File: config.mk
export PLATFORM = ihp-sg13g2
export DESIGN_NAME = mem_port_arbiter
export DESIGN_NICKNAME = d
export VERILOG_FILES = /design/src/rtl/mips_mem_pkg.sv /design/src/rtl/arb_timeout_cnt.sv /design/src/rtl/mem_port_arbiter.sv
export SDC_FILE = /design/constraint.sdc
export NUM_CORES = 1
export LEC_CHECK = 0
export ABC_AREA = 1
export ABC_CLOCK_PERIOD_IN_PS = 1900
export BUFFER_PORTS_ARGS = -buffer_cell sg13g2_buf_4
export CAP_MARGIN = 20
export CORE_MARGIN = 35
export CORE_UTILIZATION = 40
export DETAILED_ROUTE_END_ITERATION = 7
export GPL_TIMING_DRIVEN = 0
export HOLD_SLACK_MARGIN = 0.02
export PLACE_DENSITY = 0.67
export SETUP_SLACK_MARGIN = 0.02
export SKIP_CTS_REPAIR_TIMING = 1
export SLEW_MARGIN = 20
export SYNTH_ARGS = -nofsm -noshare
export SYNTH_HDL_FRONTEND = slang
export SYNTH_SLANG_ARGS = --single-unit
File: constraint.sdc
create_clock -name clk -period 1.9 [get_ports clk]
set_input_delay 0.38 -clock clk [delete_from_list [all_inputs] [get_ports clk]]
set_output_delay 0.38 -clock clk [all_outputs]
set_load 0.01 [all_outputs]
File: src/rtl/mips_mem_pkg.sv
// Shared types and constants for the unified-memory port arbiter.
package mips_mem_pkg;

  typedef enum logic [1:0] {
    IDLE   = 2'd0,
    IF_ACC = 2'd1,
    DM_ACC = 2'd2,
    RESP   = 2'd3
  } arb_state_t;

  localparam logic       PORT_IF = 1'b0;
  localparam logic       PORT_DM = 1'b1;
  localparam logic [3:0] BE_WORD = 4'hF;

endpackage

File: src/rtl/arb_timeout_cnt.sv
// Access watchdog: load at grant, count wait cycles, flag when TIMEOUT cycles have elapsed.
module arb_timeout_cnt #(
  parameter int unsigned TIMEOUT = 15
) (
  input  logic clk,
  input  logic rst,
  input  logic i_load,
  input  logic i_count,
  output logic o_expire_c
);

  localparam int unsigned CW = $clog2(TIMEOUT + 1);

  logic [CW-1:0] r_cnt;

  // Loaded with 1 so the value equals the number of the access cycle in progress.
  always_ff @(posedge clk or negedge rst) begin
    if (!rst) begin
      r_cnt <= '0;
    end else if (i_load) begin
      r_cnt <= CW'(1);
    end else if (i_count && !o_expire_c) begin
      r_cnt <= r_cnt + CW'(1);
    end
  end

  assign o_expire_c = (r_cnt == CW'(TIMEOUT));

endmodule

File: src/rtl/mem_port_arbiter.sv
// Shares one single-ported memory between the fetch (IF) and data (DM) ports, one access at a time, DM first.
// Build option ARB_STARVE_GUARD_EN: caps consecutive DM grants while a fetch is waiting.
module mem_port_arbiter
  import mips_mem_pkg::*;
#(
  parameter int unsigned AW            = 12,
  parameter int unsigned TIMEOUT       = 15,
  parameter int unsigned MAX_DM_STREAK = 4
) (
  input  logic          clk,
  input  logic          rst,
  input  logic          if_req,
  input  logic [AW-1:0] if_addr,
  output logic          if_gnt,
  output logic          if_rvalid,
  output logic [31:0]   if_rdata,
  output logic          if_err,
  input  logic          dm_req,
  input  logic          dm_we,
  input  logic [3:0]    dm_be,
  input  logic [AW-1:0] dm_addr,
  input  logic [31:0]   dm_wdata,
  output logic          dm_gnt,
  output logic          dm_rvalid,
  output logic [31:0]   dm_rdata,
  output logic          dm_err,
  output logic          mem_req,
  output logic          mem_we,
  output logic [3:0]    mem_be,
  output logic [AW-1:0] mem_addr,
  output logic [31:0]   mem_wdata,
  input  logic [31:0]   mem_rdata,
  input  logic          mem_ack,
  output logic          stall_if,
  output logic          stall_mem
);

  arb_state_t    r_state, w_state_nx;
  logic          r_port, w_port_nx;
  logic          r_if_gnt, w_if_gnt_nx, r_if_rvalid, w_if_rvalid_nx, r_if_err, w_if_err_nx;
  logic          r_dm_gnt, w_dm_gnt_nx, r_dm_rvalid, w_dm_rvalid_nx, r_dm_err, w_dm_err_nx;
  logic [31:0]   r_if_rdata, w_if_rdata_nx, r_dm_rdata, w_dm_rdata_nx;
  logic          r_mem_req, w_mem_req_nx, r_mem_we, w_mem_we_nx;
  logic [3:0]    r_mem_be, w_mem_be_nx;
  logic [AW-1:0] r_mem_addr, w_mem_addr_nx;
  logic [31:0]   r_mem_wdata, w_mem_wdata_nx;
  logic          w_dm_grant, w_if_grant, w_if_turn;
  logic          w_tmo_load, w_tmo_count, w_expire_c;
  logic [31:0]   w_rdata;
  logic          w_err;
  logic          w_unused_addr;

  assign w_unused_addr = ^{if_addr[1:0], dm_addr[1:0]};

  arb_timeout_cnt #(.TIMEOUT(TIMEOUT)) u_tmo (
    .clk        (clk),
    .rst        (rst),
    .i_load     (w_tmo_load),
    .i_count    (w_tmo_count),
    .o_expire_c (w_expire_c)
  );

`ifdef ARB_STARVE_GUARD_EN
  localparam int unsigned SW = $clog2(MAX_DM_STREAK + 1);

  logic [SW-1:0] r_streak, w_streak_nx;

  assign w_if_turn = if_req && (r_streak == SW'(MAX_DM_STREAK));

  // A DM grant taken with no fetch waiting breaks the streak.
  always_comb begin
    w_streak_nx = r_streak;
    if (w_if_grant) begin
      w_streak_nx = '0;
    end else if (w_dm_grant) begin
      w_streak_nx = if_req ? r_streak + SW'(1) : '0;
    end
  end

  always_ff @(posedge clk or negedge rst) begin
    if (!rst) r_streak <= '0;
    else      r_streak <= w_streak_nx;
  end
`else
  logic w_unused_streak;

  assign w_if_turn       = 1'b0;
  assign w_unused_streak = (MAX_DM_STREAK == 0);
`endif

  always_comb begin
    w_state_nx     = r_state;
    w_port_nx      = r_port;
    w_if_gnt_nx    = 1'b0;
    w_dm_gnt_nx    = 1'b0;
    w_if_rvalid_nx = 1'b0;
    w_dm_rvalid_nx = 1'b0;
    w_if_err_nx    = 1'b0;
    w_dm_err_nx    = 1'b0;
    w_if_rdata_nx  = r_if_rdata;
    w_dm_rdata_nx  = r_dm_rdata;
    w_mem_req_nx   = r_mem_req;
    w_mem_we_nx    = r_mem_we;
    w_mem_be_nx    = r_mem_be;
    w_mem_addr_nx  = r_mem_addr;
    w_mem_wdata_nx = r_mem_wdata;
    w_dm_grant     = 1'b0;
    w_if_grant     = 1'b0;
    w_tmo_load     = 1'b0;
    w_tmo_count    = 1'b0;
    w_rdata        = '0;
    w_err          = 1'b0;
    case (r_state)
      IDLE: begin
        if (dm_req && !w_if_turn) begin
          w_dm_grant     = 1'b1;
          w_state_nx     = DM_ACC;
          w_port_nx      = PORT_DM;
          w_dm_gnt_nx    = 1'b1;
          w_mem_req_nx   = 1'b1;
          w_mem_we_nx    = dm_we;
          w_mem_be_nx    = dm_we ? dm_be : BE_WORD;
          w_mem_addr_nx  = {dm_addr[AW-1:2], 2'b00};
          w_mem_wdata_nx = dm_wdata;
          w_tmo_load     = 1'b1;
        end else if (if_req) begin
          w_if_grant     = 1'b1;
          w_state_nx     = IF_ACC;
          w_port_nx      = PORT_IF;
          w_if_gnt_nx    = 1'b1;
          w_mem_req_nx   = 1'b1;
          w_mem_we_nx    = 1'b0;
          w_mem_be_nx    = BE_WORD;
          w_mem_addr_nx  = {if_addr[AW-1:2], 2'b00};
          w_tmo_load     = 1'b1;
        end
      end
      IF_ACC, DM_ACC: begin
        // An ack on the final allowed cycle wins over the timeout.
        if (mem_ack || w_expire_c) begin
          w_rdata      = (mem_ack && !r_mem_we) ? mem_rdata : '0;
          w_err        = !mem_ack;
          w_state_nx   = RESP;
          w_mem_req_nx = 1'b0;
          w_mem_we_nx  = 1'b0;
          if (r_port == PORT_DM) begin
            w_dm_rvalid_nx = 1'b1;
            w_dm_rdata_nx  = w_rdata;
            w_dm_err_nx    = w_err;
          end else begin
            w_if_rvalid_nx = 1'b1;
            w_if_rdata_nx  = w_rdata;
            w_if_err_nx    = w_err;
          end
        end else begin
          w_tmo_count = 1'b1;
        end
      end
      RESP:    w_state_nx = IDLE;
      default: w_state_nx = IDLE;
    endcase
  end

  always_ff @(posedge clk or negedge rst) begin
    if (!rst) begin
      r_state     <= IDLE;
      r_port      <= PORT_IF;
      r_if_gnt    <= 1'b0;
      r_if_rvalid <= 1'b0;
      r_if_err    <= 1'b0;
      r_if_rdata  <= '0;
      r_dm_gnt    <= 1'b0;
      r_dm_rvalid <= 1'b0;
      r_dm_err    <= 1'b0;
      r_dm_rdata  <= '0;
      r_mem_req   <= 1'b0;
      r_mem_we    <= 1'b0;
      r_mem_be    <= '0;
      r_mem_addr  <= '0;
      r_mem_wdata <= '0;
    end else begin
      r_state     <= w_state_nx;
      r_port      <= w_port_nx;
      r_if_gnt    <= w_if_gnt_nx;
      r_if_rvalid <= w_if_rvalid_nx;
      r_if_err    <= w_if_err_nx;
      r_if_rdata  <= w_if_rdata_nx;
      r_dm_gnt    <= w_dm_gnt_nx;
      r_dm_rvalid <= w_dm_rvalid_nx;
      r_dm_err    <= w_dm_err_nx;
      r_dm_rdata  <= w_dm_rdata_nx;
      r_mem_req   <= w_mem_req_nx;
      r_mem_we    <= w_mem_we_nx;
      r_mem_be    <= w_mem_be_nx;
      r_mem_addr  <= w_mem_addr_nx;
      r_mem_wdata <= w_mem_wdata_nx;
    end
  end

  assign if_gnt    = r_if_gnt;
  assign if_rvalid = r_if_rvalid;
  assign if_rdata  = r_if_rdata;
  assign if_err    = r_if_err;
  assign dm_gnt    = r_dm_gnt;
  assign dm_rvalid = r_dm_rvalid;
  assign dm_rdata  = r_dm_rdata;
  assign dm_err    = r_dm_err;
  assign mem_req   = r_mem_req;
  assign mem_we    = r_mem_we;
  assign mem_be    = r_mem_be;
  assign mem_addr  = r_mem_addr;
  assign mem_wdata = r_mem_wdata;
  assign stall_if  = if_req & ~r_if_rvalid;
  assign stall_mem = dm_req & ~r_dm_rvalid;

endmodule

==> results of run 1 <==
[cells by family (layout without fill, tap and decap cells)]
kind of cell | Yosys count | count (layout) | synth area share (%)
xor gates and xnor gates | 2 | 2 | 0.2889
DFF | 125 | 125 | 60.94
and+or+nand+nor | 287 | 287 | 24.31
muxes | 32 | 32 | 5.778
buffers and inverters | 69 | 392 | 6.103
AOI/OAI and AO/OA | 27 | 27 | 2.508
other | 1 | 2 | 0.07223
[path summary, 6_finish.rpt]
path | cells past startpoint | endpoint | slack [ps]
max in group asynchronous | 5 | dm_rdata[9] | 700
hold reg to reg | 2 | dm_rdata[27] | 290
setup / recovery | 10 | dm_rdata[10] | 420
hold / removal | 2 | if_gnt | 170
setup reg to reg | 10 | dm_rdata[10] | 420
min in group asynchronous | 2 | mem_wdata[2] | 340
[layout make-up]
cell class	instances	area (sq um)	share of cell area, %
multi-input cells	348	3304	21.90
inverters	22	121.6	0.8057
tie cells	2	14.52	0.09620
repair buffers	271	3513	23.28
flip-flops and latches	125	6124	40.58
clock inverters	3	16.33	0.1082
clock buffers	49	1504	9.969
plain buffers	47	491.7	3.259
[layer usage]
metal   vias up  GRT usage [%]  routed length, um
Metal2     2327          18.08              15310
Metal4        4              0                542
Metal1     2577              -                  -
Metal5        -              0                 28
Metal3       95          12.88              14360
[per-stage QoR]
stage,utilization [%],total power [uW],hold slack [ps],setup slack [ps],instances
floorplan,-,7211,276.7,852.2,544
global placement,53.56,9331,279.6,457.8,757
detailed placement,55.27,9582,281.1,318.2,815
CTS,61.46,13100,156.2,415.2,867
global route,61.46,13610,154.1,297.8,867
finish,61.46,12980,174.7,423.5,867
[worst max-delay path: stages, from the launching register on]
cell,delay [ps]
dfrbpq_1,220
nand2_2,80
nor2b_2,70
nand2_2,60
nand2_2,60
buf_8,80
buf_1,190
buf_4,170
buf_1,180
nand4_1,170
nand2_1,70
[power by group]
group | total [uW] | internal (uW) | switching (uW)
Clock | 3480 | 2490 | 981
Sequential | 5670 | 5220 | 449
Combinational | 3830 | 1960 | 1870
Total | 13000 | 9680 | 3300
[state kept, by name (all words and copies together), names as in the netlist, 2 cells and up]
register     flops
mem_be           4
dm_rdata        32
mem_addr        10
if_rdata        32
r_state          2
mem_wdata       32
u_tmo.r_cnt      4
[synthesized netlist by cell type]
| cell | count |
|---|---|
| a21oi_1 | 1 |
| a22oi_1 | 4 |
| buf_1 | 16 |
| buf_2 | 17 |
| buf_4 | 12 |
| buf_8 | 2 |
| dfrbpq_1 | 125 |
| inv_1 | 21 |
| inv_2 | 1 |
| mux2_1 | 32 |
| nand2_1 | 159 |
| nand2_2 | 3 |
| nand2b_1 | 12 |
| nand3_1 | 9 |
| nand4_1 | 65 |
| nor2_1 | 2 |
| nor2_2 | 1 |
| nor2b_1 | 34 |
| nor2b_2 | 1 |
| nor4_1 | 1 |
| o21ai_1 | 22 |
| tielo | 1 |
| xnor2_1 | 1 |
| xor2_1 | 1 |
==> impl_results.md, run 1 <==
- Crit path from: u_tmo.r_cnt[0]
- Slew Limit Fails: 0
- Tot GR Track Use: roughly 7.6%
- Die ar.: about 52000 sq um
- Die Y: between 200 and 250 um
- Crit path DAT: about 1700 ps
- Vias in the first global route: between 5000 and 6000
- Taps Inserted: 0
- Overflow after GRT: 0
- WL per Instance: ~35 um
- CTS root buffer: buf_8
- Hold_sp: dm_req
- Final period utilization: between 70% and 80%
- Drt initial violations: approximately 240
- Critical Path Start Type: flip-flop
- CTS sink count: 125
- Area Growth Syn to Fin: 50.16%
- Core area: 24550 sq um
- Mapped cell area: between 10000 and 15000 sq um
- DR pass1 iterations: 4
- Fmax: ~0.68 GHz
- Final Setup Violations: 0
- Sequential fraction of the synthesis area: about 61%
- CP required: roughly 2100 ps
- DR vias: between 5000 and 6000
- Max Clock Skew: 7.626 ps
- Post-DP Area: about 14000 sq um
- Number of max-cap violations: 0
- Routed Antenna Nets: 0
- GP Congestion: just under 0.6
- Worst slew pin tran: 256.4 ps
- Worst-path clk slew: roughly 20 ps
- Max_slew headroom: about nine tenths
- Commonest non-fill, non-tap cell in the layout: buf_4
- Hold Violations, Final: 0
- P_leak: ~0.73 uW
- Total wire length: between 30000 and 40000 um
- Half-perimeter wire length after placement: roughly 25000 um
- Die width: between 200 and 250 um
- DRC viols: 0
- Proportion of layout cells with a drive suffix above 1: roughly a third
- Crit path max fanout: 8
- Syn. warnings: 1
- TritonCTS Buffers: 49
- Cell taking the most area after synthesis: dfrbpq_1
- Initial antenna violation count: 0
- Post-synthesis sequential element count: between 100 and 150
- PwrDens: about 860 nW/um^2
- Mean Syn Cell Area: about 19 sq um
- Min Tclk post-route: around 1500 ps
- Yosys top cell area share: 60.94%
- Failing checks: fanout limit
- Crit. End Element: flip-flop
- Worst-Skew Late Latency: around 370 ps
- Peak supply drop: ~11 mV
- Most frequent cells in the layout: buf_4, nand2_1, dfrbpq_1
- CTS max path bufs: 3
- Diodes inserted: 0
- First-pass GRT wire length: roughly 43000 um
- Unrepaired setup endpoints after global routing: no
- Vias per inst: a little under 6
- Io pins: 220
- Synthesized instance count: about 540
- Reg2reg start: u_tmo.r_cnt[0]
- Status: complete, but fails checks
- Initial core utilization: between 40% and 50%
- Max-fanout violation count: 1
- Number of port buffers: 213
- Setup TNS: 0 ps
- Final #Nets: just under 1000
- Worst Hold Class: in2reg
- Synth cell types: 24
- Num rows: 41
- Top post-synthesis cells by area: dfrbpq_1, nand2_1, nand4_1
- H-tree levels: 5
- Post-Layout Inst Area: about 15000 sq um
- Critical setup path kind: reg2reg
- CTS tree: done
- Pin count of the biggest net entering global routing: 17
- # fillers: 1226
Note: power is estimated with default switching activity, not from simulation.
==> run 2: changes to the inputs <==
- ABC_CLOCK_PERIOD_IN_PS: 1900 -> 1500
- clock period: 1.9 -> 1.5 ns (I/O delays scaled with it)
==> run 2 against run 1 <==
Against the previous run:
- the run still ends with fanout limit unresolved
- count of clock-buffer cells in the layout unchanged
- sequential share of layout area about the same
- register-to-register slack worse by 320 ps
- fmax up 6.1%
- combinational power up 27%
- cell area about the same
- setup slack worse by 320 ps
- critical path depth unchanged
- largest cell class unchanged
==> impl_results.md, run 2 (same netlist as run 1, synthesis figures left out) <==
- Final #Nets: just under 1000
- Min Tclk post-route: 1392 ps
- Initial antenna violation count: 0
- Post-Layout Inst Area: ~15000 sq um
- Total wire length: just over 30000 um
- # fillers: 1223
- Die width: 228.5 um
- Int Power: 12280 uW
- FF-to-FF setup slack: between 100 and 150 ps
- Worst-Skew Late Latency: around 370 ps
- Worst slew pin tran: approximately 250 ps
- Unrepaired setup endpoints after global routing: no
- Worst hold path depth: 2
- WL per Instance: 34.92 um
- Overflow after GRT: 0
- CP bufs+invs: 4
- Diodes inserted: 0
- Io pins: 220
- CTS max path bufs: 3
- TritonCTS Buffers: 49
- Hold Violations, Final: 0
- Register share of total power: around 44%
- Crit path DAT: about 1600 ps
- Die Y: about 230 um
- Num rows: 41
- Worst R2R Path Depth: 10
- Most frequent cells in the layout: buf_4, nand2_1, dfrbpq_1
- Vias in the first global route: 5365
- DR vias: ~5000
- GP Congestion: between 0.5 and 0.6
- Hold_sp: dm_req
- Worst-path clk slew: approximately 20 ps
- Max-fanout violation count: 1
- Critical Path Start Type: flip-flop
- DRC viols: 0
- Drt initial violations: ~210
- Slew Limit Fails: 0
- Crit. End Element: flip-flop
- Max_slew headroom: about 90%
- Routed Antenna Nets: 0
- Fmax: 0.7183 GHz
- Failing checks: fanout limit
- Half-perimeter wire length after placement: around 25000 um
- CP dominant cell by count: nand2_2
- CP required: roughly 1700 ps
- Worst Hold Class: in2reg
- Slowest-stage cell, CP: dfrbpq_1
- Initial core utilization: between 40% and 50%
- Proportion of layout cells with a drive suffix above 1: a little over a third
- Pin count of the biggest net entering global routing: 17
- Crit path cell chain: nand2_2, nor2b_2, nand2_2, nand2_2, buf_8, buf_2, buf_4, buf_1, nand4_1, nand2_1
- Status: complete, but fails checks
- Switching power: 4181 uW
- End of the worst register-to-register path: dm_rdata[10]
- Area Growth Syn to Fin: 50.25%
- Clock power frac: 26.8%
- Post-DP Area: between 10000 and 15000 sq um
- Critical Path Stages: 10
- DR pass1 iterations: 4
- Setup TNS: 0 ps
- Max Clock Skew: between 7 and 8 ps
- Crit path max fanout: 8
- CTS root buffer: buf_8
- Final period utilization: 92.82%
- P_leak: 0.7322 uW
- Core area: approximately 25000 sq um
- Vias per inst: 5.753
- Tot GR Track Use: under 10%
- Sw frac: roughly 25%
- Critical setup path kind: reg2reg
- Number of port buffers: between 200 and 250
- Logic pwr share: 29.6%
- WHS Endpoint: if_gnt
- Max stage delay on crit path: approximately 220 ps
- CTS sink count: between 100 and 150
- CTS tree: done
- Taps Inserted: 0
- Crit path max-delay family: buffers and inverters
- Final Setup Violations: 0
- Commonest non-fill, non-tap cell in the layout: buf_4
- PwrDens: about 1100 nW/um^2
- Peak supply drop: 11.69 mV
- First-pass GRT wire length: 43160 um
- Die ar.: about 52000 sq um
- H-tree levels: 5
- Reg2reg start: u_tmo.r_cnt[0]
- Number of max-cap violations: 0
## run 2: worst max path at each step
stage	slack (ps)	endpoint	start
5_1_grt	30	dm_rdata[13]	u_tmo.r_cnt[0]
2_1_floorplan	570	if_rdata[16]	mem_ack
3_5_place_dp	-2	dm_rdata[10]	mem_ack
3_3_place_gp	140	mem_wdata[30]	rst
4_1_cts	20	if_rdata[5]	r_state[1]
6_report	110	dm_rdata[10]	u_tmo.r_cnt[0]
## run 2: worst register-to-register path, stage delays in order (launching register included)
cell	delay, ps
dfrbpq_1	220
nand2_2	80
nor2b_2	70
nand2_2	60
nand2_2	70
buf_8	80
buf_2	130
buf_4	130
buf_1	190
nand4_1	170
nand2_1	70
## run 2: area by class of cell
cell class,count,area [sq um],share of cell area (%)
Clock inverter,3,16.33,0.1082
Clock buffer,49,1504,9.963
Sequential cell,125,6124,40.56
Timing Repair Buffer,271,3522,23.33
Tie cell,2,14.52,0.09614
Multi-Input combinational cell,348,3304,21.88
Inverter,22,121.6,0.8052
Buffer,47,491.7,3.257
## run 2: stage by stage
stage | utilization, % | cells | power [uW] | setup slack (ps) | hold WS, ps
after CTS | 61.46 | 867 | 16600 | 15.18 | 76.23
after global routing | 61.50 | 867 | 17260 | 30.53 | 74.09
after global placement | 53.56 | 757 | 11820 | 137.8 | 279.6
final | 61.50 | 867 | 16460 | 107.8 | 94.39
after detailed placement | 55.27 | 815 | 12140 | -1.801 | 281.1
after floorplan | - | 544 | 9134 | 572.4 | 276.7
## run 2: power by group through the flow
stage | clock [uW] | sequential [uW] | combinational, uW
5_1_grt | 4630 | 7300 | 5330
3_5_place_dp | 0 | 7210 | 4930
2_1_floorplan | 0 | 7340 | 1790
4_1_cts | 4450 | 7190 | 4950
3_3_place_gp | 0 | 7160 | 4660
6_report | 4400 | 7180 | 4870
## run 2: metal layers
| layer | part of all wire (%) | up-vias | global-route usage, % | wire (um) |
|---|---|---|---|---|
| Metal1 | - | 2574 | - | - |
| Metal5 | 0 | - | 0 | 0 |
| Metal2 | 51 | 2326 | 18.08 | 15350 |
| Metal3 | 47 | 88 | 12.88 | 14350 |
| Metal4 | 1.9 | 0 | 0 | 572 |
==> run 3: changes to the inputs <==
- PLACE_DENSITY: 0.67 -> default
- PLACE_DENSITY_LB_ADDON: default -> 0.12
==> run 3 against run 2 <==
Against the previous run:
- the flow still finishes with violations (fanout limit)
- flip-flop and latch count unchanged
- critical endpoint is now if_rdata[19]
- worst hold slack worse by 8.5 ps
- global-route usage down 0.12 points
- largest cell class unchanged
- total power down 0.35%
- combinational power down 0.8%
- fmax up 3.8%
- count of clock-buffer cells in the layout unchanged
- utilization about the same
- critical path type unchanged
- via count up 0.56%
- critical path depth unchanged
- final cell count unchanged
==> impl_results.md, run 3 (same netlist as run 1, synthesis figures left out) <==
- Commonest non-fill, non-tap cell in the layout: buf_4
- Worst-path clk slew: approximately 20 ps
- Slowest-stage cell, CP: dfrbpq_1
- Crit path max fanout: 8
- Total wire length: approximately 30000 um
- Crit path cell chain: nand2_2, nor2b_2, nand2_2, nand2_2, buf_8, buf_2, buf_2, buf_1, nand4_1, nand2_1
- Final period utilization: between 80 and 90%
- Vias per inst: around 5.8
- Die ar.: approximately 52000 sq um
- Fmax: between 0.7 and 0.8 GHz
- Io pins: 220
- CTS tree: done
- CTS sink count: around 130
- Proportion of layout cells with a drive suffix above 1: 35.41%
- Fin util: between 60% and 70%
- H-tree levels: 5
- CP required: about 1700 ps
- Vias in the first global route: approximately 5400
- Core area: around 25000 sq um
- Min Tclk post-route: approximately 1300 ps
- Worst-Skew Late Latency: roughly 370 ps
- Post-DP Area: roughly 14000 sq um
- P_leak: between 0.7 and 0.8 uW
- # fillers: approximately 1200
- Die width: 228.5 um
- Drt initial violations: 260
- Slew Limit Fails: 0
- Initial antenna violation count: 0
- Worst hold path depth: 2
- Num rows: 41
- Diodes inserted: 0
- Setup TNS: 0 ps
- Die Y: 228.5 um
- CTS root buffer: buf_8
- Max_slew headroom: 89.71%
- DRC viols: 0
- Critical setup path kind: reg2reg
- Hold Violations, Final: 0
- Final Setup Violations: 0
- Total power: roughly 16000 uW
- Failing checks: fanout limit
- Tot GR Track Use: under 10%
- Half-perimeter wire length after placement: 24490 um
- Number of max-cap violations: 0
- Worst Hold Class: in2reg
- DR pass1 iterations: 4
- Overflow after GRT: 0
- Taps Inserted: 0
- Worst slew pin tran: about 260 ps
- Initial core utilization: roughly 41%
- Max-fanout violation count: 1
- Status: complete, but fails checks
- Number of port buffers: 213
- First-pass GRT wire length: 42740 um
- Pin count of the biggest net entering global routing: 17
- Area Growth Syn to Fin: 50.31%
- Crit path DAT: between 1500 and 2000 ps
- Unrepaired setup endpoints after global routing: yes
- Post-Layout Inst Area: 15100 sq um
- TritonCTS Buffers: between 40 and 50
- PwrDens: about 1100 nW/um^2
- CP dominant cell by count: nand2_2
- WL per Instance: ~34 um
- CTS max path bufs: 3
- Worst R2R Path Depth: 10
- Max stage delay on crit path: ~220 ps
- Crit. End Element: flip-flop
- Routed Antenna Nets: 0
- DR vias: roughly 5000
- Peak supply drop: between 15 and 20 mV
- Critical Path Start Type: flip-flop
- Final #Nets: between 900 and 1000
- Max Clock Skew: 3.812 ps
- Most frequent cells in the layout: buf_4, nand2_1, dfrbpq_1
- GP Congestion: 0.5825
run 3: final timing paths:
kind | from | endpoint | slack (ps)
max in group asynchronous | rst | if_rdata[17] | 380
min in group asynchronous | rst | mem_wdata[21] | 500
worst max-delay path | u_tmo.r_cnt[0] | if_rdata[19] | 160
worst max register to register | u_tmo.r_cnt[0] | if_rdata[19] | 160
worst min-delay path | dm_req | if_gnt | 90
worst min register to register | dm_rdata[11] | dm_rdata[11] | 290
run 3: power breakdown:
part,switching [uW],internal (uW)
clock,1250,3160
sequential,554,6610
combinational,2320,2500
total,4130,12300
run 3: through the flow:
| stage | setup WS (ps) | instances | hold slack [ps] |
|---|---|---|---|
| floorplan | 572.4 | 544 | 276.7 |
| global placement | 121.4 | 757 | 278.6 |
| detailed placement | -28.81 | 815 | 281.7 |
| CTS | -31.72 | 867 | 63.95 |
| global route | 11.00 | 867 | 62.62 |
| finish | 158.2 | 867 | 85.88 |
run 3: layout make-up:
class                   count  area, sq um  area share (%)
multi-input cells         348         3304           21.88
inverters                  22        121.6          0.8049
flip-flops and latches    125         6124           40.55
plain buffers              47        491.7           3.256
clock inverters             3        16.33          0.1081
clock buffers              49         1504           9.959
tie cells                   2        14.52         0.09611
repair buffers            271         3527           23.35
run 3: critical path, delay by kind of cell (launching register included):
kind	cells	cell delay, ps
buf+inv	4	470
simple gates	6	540
flops	1	220
run 3: per-layer routing:
| metal | vias to the layer above | GRT usage (%) | wire length (um) |
|---|---|---|---|
| Metal1 | 2572 | - | - |
| Metal2 | 2364 | 17.39 | 14800 |
| Metal3 | 80 | 12.98 | 14500 |
| Metal4 | 0 | 0 | 429 |
| Metal5 | - | 0 | 0 |
